**src/rtl/tuner_sweep_ctrl_pkg.sv**
```systemverilog
// ---------------------------------------------------------------------------
// wdm_pkg -- shared types for the ring tuner sweep controller.
//
// Contents:
//   RESULT_W        width of each field in the exported sweep result
//   sweep_state_t   sweep FSM state (IDLE, SETTLE, REQ, WAIT, DONE)
//   sweep_result_t  running best of a sweep: {code, pwr}, zero-extended
//   make_result()   builds a sweep_result_t from two zero-extended fields
// ---------------------------------------------------------------------------
package wdm_pkg;

    // Result fields are sized for the widest DAC/ADC this controller is
    // expected to be built with; narrower codes/samples are zero-extended.
    localparam int RESULT_W = 16;

    typedef enum logic [2:0] {
        ST_IDLE   = 3'd0,
        ST_SETTLE = 3'd1,
        ST_REQ    = 3'd2,
        ST_WAIT   = 3'd3,
        ST_DONE   = 3'd4
    } sweep_state_t;

    typedef struct packed {
        logic [RESULT_W-1:0] code;
        logic [RESULT_W-1:0] pwr;
    } sweep_result_t;

    function automatic sweep_result_t make_result(
        input logic [RESULT_W-1:0] code,
        input logic [RESULT_W-1:0] pwr
    );
        sweep_result_t r;
        r.code = code;
        r.pwr  = pwr;
        return r;
    endfunction

endpackage

```
**src/rtl/tuner_sweep_ctrl_if.sv**
```systemverilog
// ---------------------------------------------------------------------------
// tuner_sweep_ctrl_if -- power-detector handshake between the sweep
// controller (master) and the ring power detector (slave).
//
// Signals:
//   o_dig_pwr_read_val       master -> slave  read request
//   i_dig_pwr_read_rdy       slave  -> master read request accepted
//   i_dig_pwr_detect_val     slave  -> master detected power is valid
//   o_dig_pwr_detect_rdy     master -> slave  master can take a sample
//   i_dig_ring_pwr_detected  slave  -> master detected thru power sample
//
// Handshake: each channel transfers on a rising edge where both valid and
// ready are 1. The master keeps read_val high, without changing the tuning
// code, until read_rdy is seen; detect_val is only acted on while the master
// holds detect_rdy high, so pulses at any other time are dropped.
// ---------------------------------------------------------------------------
interface tuner_sweep_ctrl_if #(
    parameter int ADC_WIDTH = 8
);
    logic                 o_dig_pwr_read_val;
    logic                 i_dig_pwr_read_rdy;
    logic                 i_dig_pwr_detect_val;
    logic                 o_dig_pwr_detect_rdy;
    logic [ADC_WIDTH-1:0] i_dig_ring_pwr_detected;

    modport master (
        output o_dig_pwr_read_val,
        output o_dig_pwr_detect_rdy,
        input  i_dig_pwr_read_rdy,
        input  i_dig_pwr_detect_val,
        input  i_dig_ring_pwr_detected
    );

    modport slave (
        input  o_dig_pwr_read_val,
        input  o_dig_pwr_detect_rdy,
        output i_dig_pwr_read_rdy,
        output i_dig_pwr_detect_val,
        output i_dig_ring_pwr_detected
    );
endinterface

```
**src/rtl/tuner_sweep_ctrl_settle_timer.sv**
```systemverilog
// ---------------------------------------------------------------------------
// tuner_settle_timer -- counts the thermal-settle wait for one DAC code.
//
// Ports:
//   clk, rst_n  clock, asynchronous active-low reset
//   load        clear the count (held while not settling)
//   count       advance the count by one each cycle
//   expire      high in the last of CYCLES counting cycles
// ---------------------------------------------------------------------------
module tuner_settle_timer #(
    parameter int CYCLES = 4
) (
    input  logic clk,
    input  logic rst_n,
    input  logic load,
    input  logic count,
    output logic expire
);
    localparam int CW = (CYCLES > 1) ? $clog2(CYCLES) : 1;

    logic [CW-1:0] cnt;

    always_ff @(posedge clk or negedge rst_n) begin
        if (!rst_n) begin
            cnt <= '0;
        end else if (load) begin
            cnt <= '0;
        end else if (count) begin
            cnt <= cnt + CW'(1);
        end
    end

    // Counting starts at 0, so expire in the CYCLES-th counting cycle.
    assign expire = count && (cnt == CW'(CYCLES - 1));
endmodule

```
**src/rtl/tuner_sweep_ctrl.sv**
```systemverilog
// ---------------------------------------------------------------------------
// tuner_sweep_ctrl -- sweeps a ring tuning DAC from min to max in steps,
// waits for the ring to settle at each code, reads the detected thru power
// and reports the code with the lowest power (resonance).
//
// Ports:
//   i_clk, i_rst_n        clock, asynchronous active-low reset
//   i_sweep_start         start pulse, sampled only when idle
//   i_dac_code_min/max    sweep range (min > max gives a single point at min)
//   i_dac_code_step       code increment (0 is treated as 1)
//   pwr                   power-detector handshake (master side)
//   o_dac_tune            code driven to the tuning DAC
//   o_busy                high whenever the sweep FSM is not idle
//   o_done                one-cycle pulse at the end of a sweep
//   o_best_code/o_best_pwr  result of the last completed sweep
//   o_dbg_state           current FSM state
//   o_dbg_result          running best of the sweep in progress
//
// Build option: define TUNER_SWEEP_LOCK_EN to park o_dac_tune on the best
// code once a sweep completes; otherwise it keeps the last swept code.
// ---------------------------------------------------------------------------
module tuner_sweep_ctrl
    import wdm_pkg::*;
#(
    parameter int DAC_WIDTH     = 8,
    parameter int ADC_WIDTH     = 8,
    parameter int SETTLE_CYCLES = 4
) (
    input  logic                 i_clk,
    input  logic                 i_rst_n,
    input  logic                 i_sweep_start,
    input  logic [DAC_WIDTH-1:0] i_dac_code_min,
    input  logic [DAC_WIDTH-1:0] i_dac_code_max,
    input  logic [DAC_WIDTH-1:0] i_dac_code_step,
    tuner_sweep_ctrl_if.master   pwr,
    output logic [DAC_WIDTH-1:0] o_dac_tune,
    output logic                 o_busy,
    output logic                 o_done,
    output logic [DAC_WIDTH-1:0] o_best_code,
    output logic [ADC_WIDTH-1:0] o_best_pwr,
    output sweep_state_t         o_dbg_state,
    output sweep_result_t        o_dbg_result
);
    localparam logic [ADC_WIDTH-1:0] PWR_ONES = {ADC_WIDTH{1'b1}};

    sweep_state_t          state;
    sweep_result_t         run_best;
    logic [DAC_WIDTH-1:0]  max_r;
    logic [DAC_WIDTH-1:0]  step_r;

    logic                  settle_active;
    logic                  settle_expire;
    logic [DAC_WIDTH-1:0]  run_code;
    logic [ADC_WIDTH-1:0]  run_pwr;
    logic                  sample_better;
    logic [DAC_WIDTH-1:0]  nxt_code;
    logic [ADC_WIDTH-1:0]  nxt_pwr;
    logic [DAC_WIDTH:0]    step_sum;
    logic                  sweep_last;

    assign settle_active = (state == ST_SETTLE);

    tuner_settle_timer #(
        .CYCLES(SETTLE_CYCLES)
    ) u_settle (
        .clk   (i_clk),
        .rst_n (i_rst_n),
        .load  (!settle_active),
        .count (settle_active),
        .expire(settle_expire)
    );

    assign run_code = run_best.code[DAC_WIDTH-1:0];
    assign run_pwr  = run_best.pwr[ADC_WIDTH-1:0];

    // Strict compare: ties keep the earlier (lower) code, and an all-ones
    // sample can never beat the all-ones starting value.
    assign sample_better = (pwr.i_dig_ring_pwr_detected < run_pwr);
    assign nxt_code      = sample_better ? o_dac_tune : run_code;
    assign nxt_pwr       = sample_better ? pwr.i_dig_ring_pwr_detected : run_pwr;

    // One extra bit so a step past the top of the DAC range ends the sweep
    // instead of wrapping back to a low code.
    assign step_sum   = {1'b0, o_dac_tune} + {1'b0, step_r};
    assign sweep_last = (step_sum > {1'b0, max_r});

    always_ff @(posedge i_clk or negedge i_rst_n) begin
        if (!i_rst_n) begin
            state                    <= ST_IDLE;
            run_best                 <= make_result('0, RESULT_W'(PWR_ONES));
            max_r                    <= '0;
            step_r                   <= '0;
            o_dac_tune               <= '0;
            o_done                   <= 1'b0;
            o_best_code              <= '0;
            o_best_pwr               <= PWR_ONES;
            pwr.o_dig_pwr_read_val   <= 1'b0;
            pwr.o_dig_pwr_detect_rdy <= 1'b0;
        end else begin
            o_done <= 1'b0;
            case (state)
                ST_IDLE: begin
                    if (i_sweep_start) begin
                        max_r      <= i_dac_code_max;
                        step_r     <= (i_dac_code_step == '0) ? DAC_WIDTH'(1)
                                                              : i_dac_code_step;
                        o_dac_tune <= i_dac_code_min;
                        // Seeding the best code with min makes an all-ones
                        // sweep report min.
                        run_best   <= make_result(RESULT_W'(i_dac_code_min),
                                                  RESULT_W'(PWR_ONES));
                        state      <= ST_SETTLE;
                    end
                end
                ST_SETTLE: begin
                    if (settle_expire) begin
                        pwr.o_dig_pwr_read_val <= 1'b1;
                        state                  <= ST_REQ;
                    end
                end
                ST_REQ: begin
                    if (pwr.i_dig_pwr_read_rdy) begin
                        pwr.o_dig_pwr_read_val   <= 1'b0;
                        pwr.o_dig_pwr_detect_rdy <= 1'b1;
                        state                    <= ST_WAIT;
                    end
                end
                ST_WAIT: begin
                    if (pwr.i_dig_pwr_detect_val) begin
                        pwr.o_dig_pwr_detect_rdy <= 1'b0;
                        run_best <= make_result(RESULT_W'(nxt_code), RESULT_W'(nxt_pwr));
                        if (sweep_last) begin
                            o_done      <= 1'b1;
                            o_best_code <= nxt_code;
                            o_best_pwr  <= nxt_pwr;
`ifdef TUNER_SWEEP_LOCK_EN
                            o_dac_tune  <= nxt_code;
`endif
                            state       <= ST_DONE;
                        end else begin
                            o_dac_tune <= step_sum[DAC_WIDTH-1:0];
                            state      <= ST_SETTLE;
                        end
                    end
                end
                ST_DONE: begin
                    state <= ST_IDLE;
                end
                default: begin
                    state <= ST_IDLE;
                end
            endcase
        end
    end

    assign o_busy       = (state != ST_IDLE);
    assign o_dbg_state  = state;
    assign o_dbg_result = run_best;
endmodule

```
**src/flat_wrapper.sv**
```systemverilog
// flat-port wrapper written by rule: the top's interface ports become plain ports
module tuner_sweep_ctrl_flat import wdm_pkg::*;
#(
    parameter int DAC_WIDTH     = 8,
    parameter int ADC_WIDTH     = 8,
    parameter int SETTLE_CYCLES = 4
)
  (i_clk, i_rst_n, i_sweep_start, i_dac_code_min, i_dac_code_max, i_dac_code_step, o_dac_tune, o_busy, o_done, o_best_code, o_best_pwr, o_dbg_state, o_dbg_result, pwr_o_dig_pwr_read_val, pwr_o_dig_pwr_detect_rdy, pwr_i_dig_pwr_read_rdy, pwr_i_dig_pwr_detect_val, pwr_i_dig_ring_pwr_detected);
  tuner_sweep_ctrl_if #(.ADC_WIDTH(ADC_WIDTH)) pwr_i ();
  input  logic i_clk;
  input  logic i_rst_n;
  input  logic i_sweep_start;
  input  logic [DAC_WIDTH-1:0] i_dac_code_min;
  input  logic [DAC_WIDTH-1:0] i_dac_code_max;
  input  logic [DAC_WIDTH-1:0] i_dac_code_step;
  output logic [DAC_WIDTH-1:0] o_dac_tune;
  output logic o_busy;
  output logic o_done;
  output logic [DAC_WIDTH-1:0] o_best_code;
  output logic [ADC_WIDTH-1:0] o_best_pwr;
  output sweep_state_t o_dbg_state;
  output sweep_result_t o_dbg_result;
  output wire logic [$bits(pwr_i.o_dig_pwr_read_val)-1:0] pwr_o_dig_pwr_read_val;
  output wire logic [$bits(pwr_i.o_dig_pwr_detect_rdy)-1:0] pwr_o_dig_pwr_detect_rdy;
  input wire logic [$bits(pwr_i.i_dig_pwr_read_rdy)-1:0] pwr_i_dig_pwr_read_rdy;
  input wire logic [$bits(pwr_i.i_dig_pwr_detect_val)-1:0] pwr_i_dig_pwr_detect_val;
  input wire logic [$bits(pwr_i.i_dig_ring_pwr_detected)-1:0] pwr_i_dig_ring_pwr_detected;
  assign pwr_o_dig_pwr_read_val = pwr_i.o_dig_pwr_read_val;
  assign pwr_o_dig_pwr_detect_rdy = pwr_i.o_dig_pwr_detect_rdy;
  assign pwr_i.i_dig_pwr_read_rdy = pwr_i_dig_pwr_read_rdy;
  assign pwr_i.i_dig_pwr_detect_val = pwr_i_dig_pwr_detect_val;
  assign pwr_i.i_dig_ring_pwr_detected = pwr_i_dig_ring_pwr_detected;
  tuner_sweep_ctrl #(.DAC_WIDTH(DAC_WIDTH), .ADC_WIDTH(ADC_WIDTH), .SETTLE_CYCLES(SETTLE_CYCLES)) u_core (.i_clk(i_clk), .i_rst_n(i_rst_n), .i_sweep_start(i_sweep_start), .i_dac_code_min(i_dac_code_min), .i_dac_code_max(i_dac_code_max), .i_dac_code_step(i_dac_code_step), .pwr(pwr_i), .o_dac_tune(o_dac_tune), .o_busy(o_busy), .o_done(o_done), .o_best_code(o_best_code), .o_best_pwr(o_best_pwr), .o_dbg_state(o_dbg_state), .o_dbg_result(o_dbg_result));
endmodule
```
**config.mk**
```make
export PLATFORM = ihp-sg13g2
export DESIGN_NAME = tuner_sweep_ctrl_flat
export DESIGN_NICKNAME = d
export VERILOG_FILES = /design/src/rtl/tuner_sweep_ctrl_pkg.sv /design/src/rtl/tuner_sweep_ctrl_if.sv /design/src/rtl/tuner_sweep_ctrl_settle_timer.sv /design/src/rtl/tuner_sweep_ctrl.sv /design/src/flat_wrapper.sv
export SDC_FILE = /design/constraint.sdc
export NUM_CORES = 1
export LEC_CHECK = 0
export BUFFER_PORTS_ARGS = -buffer_cell sg13g2_buf_2
export CAP_MARGIN = 20
export CORE_MARGIN = 24
export CORE_UTILIZATION = 35
export DETAILED_ROUTE_END_ITERATION = 7
export HOLD_SLACK_MARGIN = 0.06
export MAX_ROUTING_LAYER = Metal4
export PLACE_DENSITY = 0.66
export SETUP_SLACK_MARGIN = 0.05
export SLEW_MARGIN = 20
export SYNTH_ARGS = -nofsm -noshare
export SYNTH_HDL_FRONTEND = slang
export SYNTH_SLANG_ARGS = --single-unit
```
**constraint.sdc**
```tcl
create_clock -name i_clk -period 3.86 [get_ports i_clk]
set_clock_uncertainty 0.2 [all_clocks]
set_input_delay 0.193 -clock i_clk [delete_from_list [all_inputs] [get_ports i_clk]]
set_output_delay 0.193 -clock i_clk [all_outputs]
set_load 0.01 [all_outputs]
```
-- Word level (Yosys, flattened, before mapping)
Index checks and enable logic that the tools add are counted.
- $add $sub $neg: 2
- magnitude comparators: 2
- eq/ne operators: 9
- multiplexer cells: 26
- reduce and logical (&&, ||, !) cells: 14
- operator list (kind ; count):
    $mux 32 ; 2
    $pmux 32 s2 ; 1
    $mux 8 ; 6
    $pmux 8 s2 ; 1
    $mux 3 ; 5
    $pmux 3 s4 ; 1
    $reduce_and 3->1 ; 4
    $ne 2x2->1 const B ; 5
    $add 8x8->9 ; 1
    $gt 9x8->1 ; 1
    $logic_not 8->1 ; 1
    $lt 8x8->1 ; 1
    $reduce_and 4->1 ; 2
    $mux 1 ; 7
    $eq 3x2->1 const B ; 2
    $reduce_bool 2->1 ; 3
    $pmux 1 s2 ; 2
    $eq 3x1->1 const B ; 1
    $logic_not 3->1 ; 1
    $reduce_bool 3->1 ; 1
    $add 2x1->2 const B ; 1
    $eq 2x2->1 const B ; 1
    $mux 2 ; 1
    $reduce_and 2->1 ; 1
    $logic_and 1x1->1 ; 1
- bits in registers: 80
- bits of input ports: 37
- output and inout port bits: 63
- word-level logic and storage cells: 65

-- Longest topological paths before layout
Gate-level depths: netlist (run 1).
- word-level depth: 5
- gate-level depth with buffers: 15
- mapped depth without buffers: 10

-- By module
A second synthesis (run 1) with hierarchy kept.
- cells, all modules: 471
- area, all modules: 7117.2 um^2
- by module, submodules not included (module ; times used ; cells an instance ; area each (um^2) ; seq. area each (um^2)):
    tuner_sweep_ctrl ; 1 ; 462 ; 6939.4 ; 3037.3
    tuner_settle_timer ; 1 ; 9 ; 177.8 ; 98.0

-- Least setup slack after synthesis (run 1)
No wires, ideal clock.
- kind: reg-to-reg
- from: register u_core.o_dac_tune[0]
- to: register u_core.o_best_pwr[6]
- library setup time: 122 ps
- arrival: 1820 ps
- path slack: 1718 ps
- cell stages (with the launch flop): 16
- period minus slack after synthesis: 2142 ps
- path through: dfrbpq_1 > buf_8 > nand3_1 > a221oi_1 > buf_2 > o21ai_1 > buf_4 > a221oi_1 > a21o_2 > nand4_1 > a221oi_1 > nor2_1 > nor3_2 > buf_8 > buf_16 > mux2_1
- cells in the longest elaborated chain, start to end: 3
- RTL lines (element ; line ; RTL):
    from (decl) ; tuner_sweep_ctrl.sv:36 ; output logic [DAC_WIDTH-1:0] o_dac_tune,
    from (signal assigned) ; tuner_sweep_ctrl.sv:107 ; o_dac_tune <= i_dac_code_min;
    from (signal assigned) ; tuner_sweep_ctrl.sv:141 ; o_dac_tune <= step_sum[DAC_WIDTH-1:0];
    $add 8x8->9 ; tuner_sweep_ctrl.sv:84 ; assign step_sum = {1'b0, o_dac_tune} + {1'b0, step_r};
    $gt 9x8->1 ; tuner_sweep_ctrl.sv:85 ; assign sweep_last = (step_sum > {1'b0, max_r});
    $reduce_and 3->1 (no source line) ; -- ;
    to (signal assigned) ; tuner_sweep_ctrl.sv:135 ; o_best_pwr <= nxt_pwr;
    to (decl) ; tuner_sweep_ctrl.sv:40 ; output logic [ADC_WIDTH-1:0] o_best_pwr,
Every way passes these cells.
A chain may end at the register's enable or synchronous reset.

-- Final worst setup path (run 1)
- from: register u_core.o_dac_tune[0]
- to: register u_core.o_best_code[5]
- cells in the longest elaborated chain, start to end: 3
- RTL lines (element ; line ; RTL):
    $add 8x8->9 ; tuner_sweep_ctrl.sv:84 ;
    $gt 9x8->1 ; tuner_sweep_ctrl.sv:85 ;
    $reduce_and 3->1 (no source line) ; -- ;
    to (signal assigned) ; tuner_sweep_ctrl.sv:134 ; o_best_code <= nxt_code;
    to (decl) ; tuner_sweep_ctrl.sv:39 ; output logic [DAC_WIDTH-1:0] o_best_code,
Every way passes these cells.

==> results.txt, run 1 <==
- Run status: finished with violations
* Violated checks: max-fanout violations
* Instance area after placement: 7550 um^2
- For this block, the initial DRC count from the detailed router was 245.
- At the pin with the least slew margin, the transition time is 0.407 ns.
- Setup total negative slack on the finished layout was measured at 0 ns.
* Number of sinks driven by the clock tree: 64
* Final #Nets: 613
* Dominant cells by area after synthesis: dfrbpq_1 (45%), mux2_1 (9.7%), o21ai_1 (5.1%)
- The initialized floorplan defines 36 standard-cell rows.
- The first global-routing pass estimated 23600 um of wire.
* Post-route cell area: 8900 um^2
- Routed Metal4 length: 409 um
* Most frequent standard cell in the layout excluding fill and tap cells: buf_2
- Hold Vio Cnt, Final: 0
* Critical hold path startpoint: u_core.u_settle.cnt[0]
* HPWL after DPL: 12200 um
* Antenna violation net count after detailed routing: 0
- Once the clock tree was built, the resizer swapped 0 gates to a different size.
- Aggregate global-route resource usage: 0.0803
* Top-level I/O count: 100
- 0 antenna diodes ended up in the layout.
- Compound-cell area share of the yosys netlist: 0.144
- The share of total power dissipated in sequential elements is 0.397.
- Period minus WS final: 2.91 ns
- Of the total synthesized cell area, the portion taken by AND, OR, NAND and NOR gates is 0.180.
- Part of the power in combinational logic: 0.380
* Proportion of layout cells with a drive suffix above 1: 0.179
* Register clock-pin slew on the reported worst setup and hold paths: 0.03 ns
- For this run, the number of Yosys warnings is 1.
- From left edge to right edge, the die measures 189 um.
- Max-cap violations in this run came to 0.
- Starting utilization of the core area: 0.362
- Parity-gate share of the synthesized area counting xor and xnor cells: 0.0315
- Measured against the total synthesized area, the mux share comes to 0.0972.
- On the worst path, the slowest cell contributes a delay of 0.36 ns.
- Syn Inst Count: 440
- Synth Area per Inst: 15.7 um^2
- Port Buf Inserts: 83
- Fin cells: 574
- Worst endpoint data arrival time: 2.89 ns
* Core Box Area: 19100 um^2
* Maximum number of pins on one net before global-route repair: 17
- Number of levels in the clock H-tree: 4
- Top cell family by delay on the critical path: compound AO/OA/AOI/OAI gates
* Final core utilization: 0.467
- Unrepaired setup endpoints after global routing: no
* Iteration count of the initial detailed-routing pass: 4
* Sum of routed wire length over all layers: 15300 um
* Final period util: 0.754
* Number of distinct library cells after synthesis: 34
* Max-fanout violation count: 1
* Via count of the first global-routing pass: 3525
- After detailed routing, the average wire length per cell comes to 26.6 um.
- Together, buffers and inverters on the worst path number 2.
- Type of destination of the critical path: register
- DR vias: 3432
* Height of the die: 189 um
- Worst endpoint required time: 3.83 ns
- For this run, the register share of the synthesized area comes to 0.454.
- Root buf cell: buf_8
* Main combinational cell family by area after synthesis: simple AND/OR/NAND/NOR gates
* Post-synth top area cell: dfrbpq_1
- The initial antenna violation count came to 0.
* Wire length on Metal2: 7610 um
* Clock insertion delay at the later pin of the skew report: 0.29 ns
- In the layout the commonest cells are buf_2 (83), dfrbpq_1 (64), nand2_1 (40).
- Final setup vio count: 0
* Area overhead of the layout relative to synthesis: 28.8%
- Path type of the worst setup path: register to register
- The worst register-to-register path begins at u_core.o_dac_tune[0].
* Count of pins over their slew limit: 0
- In this run the power density over the cells is 430 nW/um^2.
- The die covers 35500 um^2.
- Metal3 wire length: 7280 um
- P_int: 2620 uW
- Max Fanout on Critical Path: 8
- CTS buffer count: 17
- Clock tree from TritonCTS: built
- Counting flops and latches in the post-synthesis netlist gives 64.
* Total DRC errors in the routed layout: 0
- Sum of overflow across all layers after global routing: 0
- Inst Count DP: 520
- Switching share of power: 0.315
- In this run the static leakage power is 0.702 uW.
* Final GP Congestion: 0.674
- Total number of tap cells: 0
- Counting along the longest clock path gives a buffer depth of 2.
- Achievable clock frequency: 343 MHz
- Peak supply drop: 0.0109 V
- For this design the total switching power over the nets is 1210 uW.
- Fraction of post-synthesis cell area in the top cell type by area: 0.454
- The worst pin sits at a relative slew slack of 0.838.
* Slowest cell on the critical path: a221oi_1
* Most repeated library cell on the critical path: a221oi_1
- Using the TritonRoute via totals, the vias-per-cell ratio works out to 5.98.
- The critical path starts at u_core.o_dac_tune[0].
- Worst Setup Start Kind: register
* Path category of the worst min-delay check: register to register
- Chain of cells forming the critical path: a21oi_1 -> a221oi_1 -> o21ai_1 -> a221oi_1 -> a21o_2 -> nand4_1 -> a221oi_1 -> nor2_1 -> nor3_2 -> buf_1 -> buf_1 -> mux2_1
- Share of total power in the clock network: 0.223
- Post-Syn Area: 6910 um^2
-- power by group through the flow --
stage	clock (uW)	combinational, uW	sequential (uW)
2_1_floorplan	0	1100	1470
4_1_cts	866	1460	1520
3_5_place_dp	0	1420	1530
3_3_place_gp	0	1400	1510
6_report	853	1450	1520
5_1_grt	895	1620	1550
-- metal layers --
layer   part of all wire  GRT usage  up-vias
Metal1                 -          -     1803
Metal3              0.48     0.0956       75
Metal5                 0          -        -
Metal4             0.027          0        0
Metal2              0.50      0.141     1554
-- repair_timing --
item / 4_1_cts / 5_1_grt
setup endpoints to repair: 0 / 0
hold buffers: 37 / 0
hold endpoints to repair: 56 / 0
setup buffers: 0 / 0
-- path summary, 6_finish.rpt --
check,to,slack [ns],cells after the start
min in group asynchronous,u_core.o_best_code[1],0.28,2
worst max-delay path,u_core.o_best_code[5],0.95,12
worst min-delay path,u_core.u_settle.cnt[0],0.09,1
max in group asynchronous,u_core.step_r[6],2.37,5
worst max register to register,u_core.o_best_code[5],0.95,12
worst min register to register,u_core.u_settle.cnt[0],0.09,1
-- flip-flops by register name, indices dropped and copies added, names as in the netlist --
register                         count
u_core.o_dbg_result                 16
u_core.u_settle.cnt                  2
u_core.pwr.o_dig_pwr_detect_rdy      1
u_core.step_r                        8
u_core.o_dbg_state                   3
u_core.o_best_code                   8
u_core.max_r                         8
u_core.pwr.o_dig_pwr_read_val        1
u_core.o_done                        1
u_core.o_best_pwr                    8
u_core.o_dac_tune                    8
-- cells by family (layout without fill, tap and decap cells) --
group | Yosys count | after routing
and+or+nand+nor | 141 | 141
AOI/OAI and AO/OA | 98 | 98
buffers and inverters | 84 | 203
DFF | 64 | 64
muxes | 37 | 37
xor gates and xnor gates | 15 | 15
other | 1 | 16
-- layout make-up --
type,count,area (um^2)
inverter,35,191
tie,16,116
fill,1107,10200
timing repair buffer,151,1580
multi-input combinational,291,3130
clock buffer,17,749
sequential,64,3140
-- synthesized netlist by cell type --
| cell type | count |
|---|---|
| a21o_1 | 5 |
| a21o_2 | 1 |
| a21oi_1 | 25 |
| a221oi_1 | 9 |
| a22oi_1 | 19 |
| and2_1 | 6 |
| and3_1 | 1 |
| and4_1 | 4 |
| buf_1 | 39 |
| buf_16 | 1 |
| buf_2 | 5 |
| buf_4 | 2 |
| buf_8 | 2 |
| dfrbpq_1 | 64 |
| inv_1 | 35 |
| mux2_1 | 37 |
| nand2_1 | 40 |
| nand2b_1 | 6 |
| nand3_1 | 7 |
| nand3b_1 | 6 |
| nand4_1 | 5 |
| nor2_1 | 32 |
| nor2b_1 | 5 |
| nor2b_2 | 1 |
| nor3_1 | 11 |
| nor3_2 | 1 |
| nor4_1 | 7 |
| o21ai_1 | 39 |
| or2_1 | 6 |
| or3_1 | 2 |
| or4_1 | 1 |
| tielo | 1 |
| xnor2_1 | 11 |
| xor2_1 | 4 |
-- per-stage QoR --
| step | hold WS [ns] | total power, uW | setup WS [ns] |
|---|---|---|---|
| 2_1_floorplan | 0.0580 | 2560 | 1.72 |
| 3_3_place_gp | 0.0674 | 2910 | 1.08 |
| 3_5_place_dp | 0.0788 | 2940 | 0.976 |
| 4_1_cts | 0.0844 | 3840 | 0.951 |
| 5_1_grt | 0.106 | 4070 | 0.676 |
| 6_report | 0.0857 | 3820 | 0.949 |
Note: power is estimated with default switching activity, not from simulation.
==> run 2, diff against run 1 <==
==> constraint.sdc (replaced) <==
create_clock -name i_clk -period 2.71 [get_ports i_clk]
set_clock_uncertainty 0.2 [all_clocks]
set_input_delay 0.1355 -clock i_clk [delete_from_list [all_inputs] [get_ports i_clk]]
set_output_delay 0.1355 -clock i_clk [all_outputs]
set_load 0.01 [all_outputs]
==> run 2 against run 1 <==
  * The flow still finishes with violations (max-fanout violations)
  * First-iteration DRC count up 3.7%
  * Sequential cell count unchanged
  * Final cell count up 1.6%
  * Core utilization up 0.30 points
  * Combinational power up 46%
  * Power up 44%
  * Global-route usage about the same
  * Count of clock-buffer cells in the layout unchanged
  * Non-clock buffer count up 9
  * Wire length up 0.61%
  * Critical endpoint unchanged
==> results.txt, run 2 (synthesis results as in run 1) <==
- The residual DRC count is 0 (unchanged).
- Antenna violations before repair: 0 (unchanged)
* Worst Setup Start Kind: register (unchanged)
* Hold path depth: 1 (unchanged)
- The average wire length per cell after detail routing came to 26.4 um (was 26.6 um).
- Final core utilization: 0.470 (was 0.467)
- The count of buffer and inverter cells on the critical path came to 2 (unchanged).
- The final clock period utilization by the worst path was 0.909 (was 0.754).
- Max-cap violations: 0 (unchanged)
- Critical hold path startpoint: u_core.u_settle.cnt[0] (unchanged)
- Root buf cell: buf_8 (unchanged)
- First DRT Iteration DRCs: 254 (was 245)
* Sum of overflow across all layers after global routing: 0 (unchanged)
* Largest stage delay on the critical path: 0.23 ns (was 0.36 ns)
- The global placement routability congestion was 0.671 (was 0.674).
- The TritonCTS clock tree is built (unchanged).
- The placeable core region came to 19100 um^2 (unchanged).
- The total power after layout is 5500 uW (was 3820 uW).
* Area overhead of the layout relative to synthesis: 29.6% (was 28.8%)
- Static leakage power: 0.699 uW (was 0.702 uW)
- Metal4 Use GR: 0 (unchanged)
* Sum of routed wire length over all layers: 15400 um (was 15300 um)
* Chain of cells forming the critical path: nand3_1 -> a221oi_1 -> buf_1 -> a221oi_1 -> xnor2_1 -> nor2_1 -> nor2b_1 -> a221oi_1 -> nor2_1 -> nor3_2 -> buf_2 -> mux2_1 (was a21oi_1 -> a221oi_1 -> o21ai_1 -> a221oi_1 -> a21o_2 -> nand4_1 -> a221oi_1 -> nor2_1 -> nor3_2 -> buf_1 -> buf_1 -> mux2_1)
- Via count of the first global-routing pass: 3669 (was 3525)
- Via-to-Cell Ratio: 6.03 (was 5.98)
* Max-fanout violation count: 1 (unchanged)
- HPWL after DPL: 12300 um (was 12200 um)
- Metal2 capacity usage during global routing: 0.139 (was 0.141)
- The Metal3 capacity usage during global routing is 0.0974 (was 0.0956).
* Most frequent standard cell in the layout excluding fill and tap cells: buf_2 (unchanged)
* DR vias: 3515 (was 3432)
- The critical path's most frequent cell was a221oi_1 (unchanged).
* Maximum number of pins on one net before global-route repair: 17 (unchanged)
- Largest register FFs: 16 (unchanged)
- The number of antenna diodes was 0 (unchanged).
- Leading cell types in the layout, fill and taps excluded: buf_2 (84), dfrbpq_1 (64), nand2_1 (40), buf_1 (40), o21ai_1 (39) (was buf_2 (83), dfrbpq_1 (64), nand2_1 (40)).
* Worst endpoint data arrival time: 2.43 ns (was 2.89 ns)
* Maximum clock path buffer count: 2 (unchanged)
- The residual antenna-violating net count after detailed routing came to 0 (unchanged).
- The classification of the worst-slack hold path was register to register (unchanged).
- The final setup violation count is 0 (unchanged).
- Height of the die: 189 um (unchanged)
- The number of port buffers was 83 (unchanged).
- Max Fanout on Critical Path: 8 (unchanged)
- Power density over the cells: 614 nW/um^2 (was 430 nW/um^2)
- Count of pins over their slew limit: 0 (unchanged)
- Period minus WS final: 2.46 ns (was 2.91 ns)
- Post-route cell area: 8960 um^2 (was 8900 um^2)
- Iteration count of the initial detailed-routing pass: 4 (unchanged)
* Core Rows: 36 (unchanged)
- Cells on worst reg2reg path: 12 (unchanged)
- Violated checks: max-fanout violations (unchanged).
* Type of destination of the critical path: register (unchanged)
- The final sum of negative setup slack came to 0 ns (unchanged).
- The final net count was 622 (was 613).
* Hold Vio Cnt, Final: 0 (unchanged)
- The cell with the largest stage delay on the worst path is dfrbpq_1 (was a221oi_1).
- The depth of the CTS H-tree came to 4 (unchanged).
* Area enclosed by the die boundary: 35500 um^2 (unchanged)
- Post-cts sizing count: 0 (unchanged)
- The clock edge transition at the registers on the reported setup and hold paths is 0.03 ns (about the same).
- Worst endpoint required time: 2.68 ns (was 3.83 ns)
- Instance area after placement: 7580 um^2 (was 7550 um^2)
- Run status: finished with violations (unchanged).
- The peak clock frequency supported by timing is 406 MHz (was 343 MHz).
- Proportion of layout cells with a drive suffix above 1: 0.178 (was 0.179)
- The global-route wire length before repair is 23800 um (was 23600 um).
- The most used routing layer in global routing is Metal2 (unchanged).
* Total number of tap cells: 0 (unchanged)
- Worst slew margin: 0.820 (was 0.838)
* Path type of the worst setup path: register to register (unchanged)
* Top-level I/O count: 100 (unchanged)
* Worst Setup SP: u_core.o_dac_tune[0] (unchanged)
- The highest ir drop seen on vdd is 0.00948 V (was 0.0109 V).
- Transition time at the pin with the least slew margin: 0.450 ns (was 0.407 ns)
- Aggregate global-route resource usage: 0.0805 (was 0.0803)
* Die W: 189 um (unchanged)
- Top cell family by delay on the critical path: simple AND/OR/NAND/NOR gates (was compound AO/OA/AOI/OAI gates)
- The startpoint of the most critical register-to-register path is u_core.o_dac_tune[0] (unchanged).
- The critical path depth came to 12 (unchanged).
- Starting utilization of the core area: 0.362 (unchanged)
* Number of sinks driven by the clock tree: 64 (unchanged)
* CTS buffer count: 17 (unchanged)
- Unrepaired setup endpoints after global routing: no (unchanged)
* Clock insertion delay at the later pin of the skew report: 0.29 ns (about the same)
==> run 2: changes by cell type in the layout (fill, tap and decap cells not counted) <==
cell and delta:
dlygate4sd3_1 -1, buf_2 +1, buf_1 +9
==> run 2: worst paths after layout <==
path | slack [ns] | to
setup reg to reg | 0.25 | u_core.o_best_code[5]
min in group asynchronous | 0.24 | u_core.o_dbg_result[16]
hold / removal | 0.08 | u_core.u_settle.cnt[0]
max in group asynchronous | 1.33 | u_core.pwr.o_dig_pwr_detect_rdy
setup / recovery | 0.25 | u_core.o_best_code[5]
hold reg to reg | 0.08 | u_core.u_settle.cnt[0]
==> run 2: power breakdown <==
group | internal (uW) | switching, uW
combinational | 959 | 1160
sequential | 1900 | 268
clock | 881 | 331
total | 3740 | 1750
==> run 2: stage by stage <==
| step | hold slack [ns] | setup slack, ns | instances |
|---|---|---|---|
| after detailed placement | 0.0769 | 0.226 | 525 |
| after global placement | 0.0677 | 0.296 | 525 |
| after global routing | 0.109 | 0.0676 | 583 |
| final | 0.0839 | 0.247 | 583 |
| after floorplan | 0.0169 | 0.568 | 455 |
| after CTS | 0.0847 | 0.208 | 578 |
==> run 2: cell type report <==
type	count	area, um^2
clock buffers	17	749
tie cells	16	116
fillers	1103	10100
multi-input cells	291	3130
repair buffers	160	1640
inverters	35	191
flip-flops and latches	64	3140
==> run 2: layer usage <==
layer   part of all wire  routed length, um
Metal5                 0                  0
Metal4             0.033                507
Metal2              0.50               7620
Metal3              0.47               7260
==> run 2: timing repair <==
| item | 4_1_cts | 5_1_grt |
|---|---|---|
| hold buffers | 36 | 0 |
| setup buffers | 0 | 5 |
| hold endpoints to repair | 59 | 0 |
| setup endpoints to repair | 0 | 13 |
==> run 3, diff against run 2 <==
==> constraint.sdc (replaced) <==
create_clock -name i_clk -period 2.71 [get_ports i_clk]
set_clock_uncertainty 0.2 [all_clocks]
set_input_delay 0.542 -clock i_clk [delete_from_list [all_inputs] [get_ports i_clk]]
set_output_delay 0.542 -clock i_clk [all_outputs]
set_load 0.01 [all_outputs]
==> run 3 against run 2 <==
  * The run still ends with max-fanout violations unresolved
  * Sequential power is essentially flat
  * Worst hold slack gained 0.0011 ns
  * Non-clock buffer count is 40 lower
  * Die area unchanged
  * Clock power barely moved
  * Count of clock-buffer cells in the layout unchanged
  * Sequential share of layout area increased by 2.6 points
  * Fmax rose by 1.6%
  * Worst setup slack improved by 0.038 ns
  * Final area is 6.9% lower
  * Sequential cell count stayed put
  * Critical path type unchanged
==> results.txt, run 3 (synthesis results as in run 1) <==
* Via-to-Cell Ratio: 6.04 (was 6.03)
- Worst endpoint required time: 2.69 ns (was 2.68 ns)
- The number of slew-limit violations in the final report is 0 (unchanged).
- Core Box Area: 19100 um^2 (unchanged)
- Critical hold path startpoint: u_core.u_settle.cnt[0] (unchanged)
- Number of levels in the clock H-tree: 4 (unchanged)
- DR vias: 3281 (was 3515)
- The number of clock buffers inserted by TritonCTS came to 17 (unchanged).
- Number of sinks driven by the clock tree: 64 (unchanged)
- Area overhead of the layout relative to synthesis: 20.7% (was 29.6%)
- The length of the first detailed-routing pass in iterations is 4 (unchanged).
- The peak clock frequency supported by timing is 412 MHz (was 406 MHz).
- Final setup vio count: 0 (unchanged)
- First DRT Iteration DRCs: 199 (was 254)
* Violated checks: max-fanout violations (unchanged)
- Leading cell types in the layout, fill and taps excluded: buf_2 (85), dfrbpq_1 (64), nand2_1 (40) (was buf_2 (84), dfrbpq_1 (64), nand2_1 (40), buf_1 (40), o21ai_1 (39)).
* Core Rows: 36 (unchanged)
- The final net count came to 582 (was 622).
- Metal4 Use GR: 0.00136 (was 0)
- Antenna violation net count after detailed routing: 0 (unchanged)
- Power density over the cells: 652 nW/um^2 (was 614 nW/um^2)
- Total DRC errors in the routed layout: 0 (unchanged)
- Run status: finished with violations (unchanged).
- Source of the worst register-to-register timing path: u_core.step_r[0] (was u_core.o_dac_tune[0])
- The type of destination of the critical path is a register (unchanged).
- Transition time at the pin with the least slew margin: 0.412 ns (was 0.450 ns)
* Sum of overflow across all layers after global routing: 0 (unchanged)
- Clock insertion delay at the later pin of the skew report: 0.29 ns (about the same)
- The hold-critical path endpoint is u_core.u_settle.cnt[0] (unchanged).
- The height of the die came to 189 um (unchanged).
* Final GP Congestion: 0.675 (was 0.671)
* Worst endpoint data arrival time: 2.40 ns (was 2.43 ns)
* Final period util: 0.895 (was 0.909)
* Max-cap violations: 0 (unchanged)
* Worst slew margin: 0.836 (was 0.820)
- Path category of the worst min-delay check: register to register (unchanged)
* Via count of the first global-routing pass: 3505 (was 3669)
- Top-level I/O count: 100 (unchanged)
* Sum of routed wire length over all layers: 14900 um (was 15400 um)
- The highest ir drop seen on vdd is 0.00867 V (was 0.00948 V).
* Antenna violations before repair: 0 (unchanged)
- The x dimension of the die came to 189 um (unchanged).
* Max Fanout on Critical Path: 7 (was 8)
- Hold Vio Cnt, Final: 0 (unchanged)
- Area enclosed by the die boundary: 35500 um^2 (unchanged)
* Clock tree from TritonCTS: built (unchanged)
- Post-detailed-route wirelength per cell: 27.4 um (was 26.4 um)
* Number of buffers inserted by post-CTS setup repair: 0 (unchanged)
- Endpoint of the lowest-slack register-to-register path: u_core.o_best_code[7] (was u_core.o_best_code[5])
- Static leakage power: 0.726 uW (was 0.699 uW)
- Maximum number of pins on one net before global-route repair: 17 (unchanged)
- The final sum of negative setup slack came to 0 ns (unchanged).
- Post-cts sizing count: 0 (unchanged)
- The number of fill cells was 1148 (was 1103).
- The number of port buffers is 83 (unchanged).
- Antenna cells: 0 (unchanged)
* HPWL after DPL: 12300 um (about the same)
- The instance count along the most critical hold path is 1 (unchanged).
* Proportion of layout cells with a drive suffix above 1: 0.193 (was 0.178)
* Maximum clock path buffer count: 2 (unchanged)
- Register clock-pin slew on the reported worst setup and hold paths: 0.03 ns (about the same)
- The number of max-fanout violations in the final report came to 1 (unchanged).
* Overall Power: 5440 uW (was 5500 uW)
- The overall fraction of global-route tracks in use came to 0.0803 (was 0.0805).
- The number of flip-flops under the largest register name is 16 (unchanged).
- Metal2 capacity usage during global routing: 0.137 (was 0.139)
- Total number of tap cells: 0 (unchanged)
- Most frequent standard cell in the layout excluding fill and tap cells: buf_2 (unchanged)
- Root buf cell: buf_8 (unchanged)
- The kind of critical path was register to register (unchanged).
* Starting utilization of the core area: 0.362 (unchanged)
- The global-route wire length before repair came to 23300 um (was 23800 um).
- Unrepaired setup endpoints after global routing: no (unchanged).
- Reg2reg setup slack: 0.29 ns (was 0.25 ns)
* Most crowded layer after global routing: Metal2 (unchanged)
* Cells on worst reg2reg path: 11 (was 12)
- Worst Setup Start Kind: register (unchanged)
- The time the worst path needs with I/O delays and setup came to 2.42 ns (was 2.46 ns).
- The quantity of hold-fixing buffers added after cts is 0 (was 36).
- Metal3 Resource Use GR: 0.0975 (was 0.0974)
==> run 3: cell types whose count changed in the layout (fill, tap and decap cells not counted) <==
cell           delta
buf_2             +1
dlygate4sd3_1    -36
buf_1             -5
==> run 3: layout make-up <==
class	instances	area, um^2	share of cell area
Sequential cell	64	3140	0.376
Multi-Input combinational cell	291	3130	0.375
Timing Repair Buffer	120	1030	0.123
Clock buffer	17	749	0.0898
Inverter	35	191	0.0228
Tie cell	16	116	0.0139
==> run 3: metrics by stage <==
step | setup WS [ns] | cells | hold slack, ns | cell area, um^2 | utilization
6_report | 0.285 | 543 | 0.0850 | 8340 | 0.437
5_1_grt | 0.124 | 543 | 0.113 | 8340 | 0.437
3_5_place_dp | 0.286 | 526 | 0.0841 | 7590 | 0.398
3_3_place_gp | 0.317 | 526 | 0.0678 | 7590 | 0.398
2_1_floorplan | 0.568 | 455 | 0.0580 | 7020 | -
4_1_cts | 0.336 | 543 | 0.0893 | 8340 | 0.437
==> run 3: layer usage <==
metal / wire [um] / share of wire
Metal5: 0 / 0
Metal4: 302 / 0.020
Metal3: 7080 / 0.48
Metal2: 7520 / 0.50
==> run 3: worst max-delay path by stage <==
stage,slack [ns],to,cells after the start,from
after detailed placement,0.29,u_core.o_best_code[0],12,pwr_i_dig_ring_pwr_detected[0]
after global placement,0.32,u_core.o_best_code[1],12,pwr_i_dig_ring_pwr_detected[0]
after global routing,0.12,u_core.o_best_code[4],11,u_core.step_r[1]
final,0.29,u_core.o_best_code[7],11,u_core.step_r[0]
after CTS,0.34,u_core.o_best_code[7],11,u_core.step_r[0]
after floorplan,0.57,u_core.o_best_pwr[6],15,u_core.o_dac_tune[0]
==> run 3: critical path, stage by stage, from the launching register on <==
cell	delay, ns
dfrbpq_1	0.22
nand3_1	0.13
a221oi_1	0.20
o21ai_1	0.25
xnor2_1	0.19
a21oi_1	0.10
nand2b_1	0.09
a221oi_1	0.18
nor2_1	0.17
nor3_2	0.15
buf_1	0.21
mux2_1	0.20
==> run 3: power by group <==
group	internal [uW]	total, uW	switching, uW
Combinational	921	2070	1150
Clock	881	1210	333
Sequential	1900	2160	257
Total	3710	5440	1740
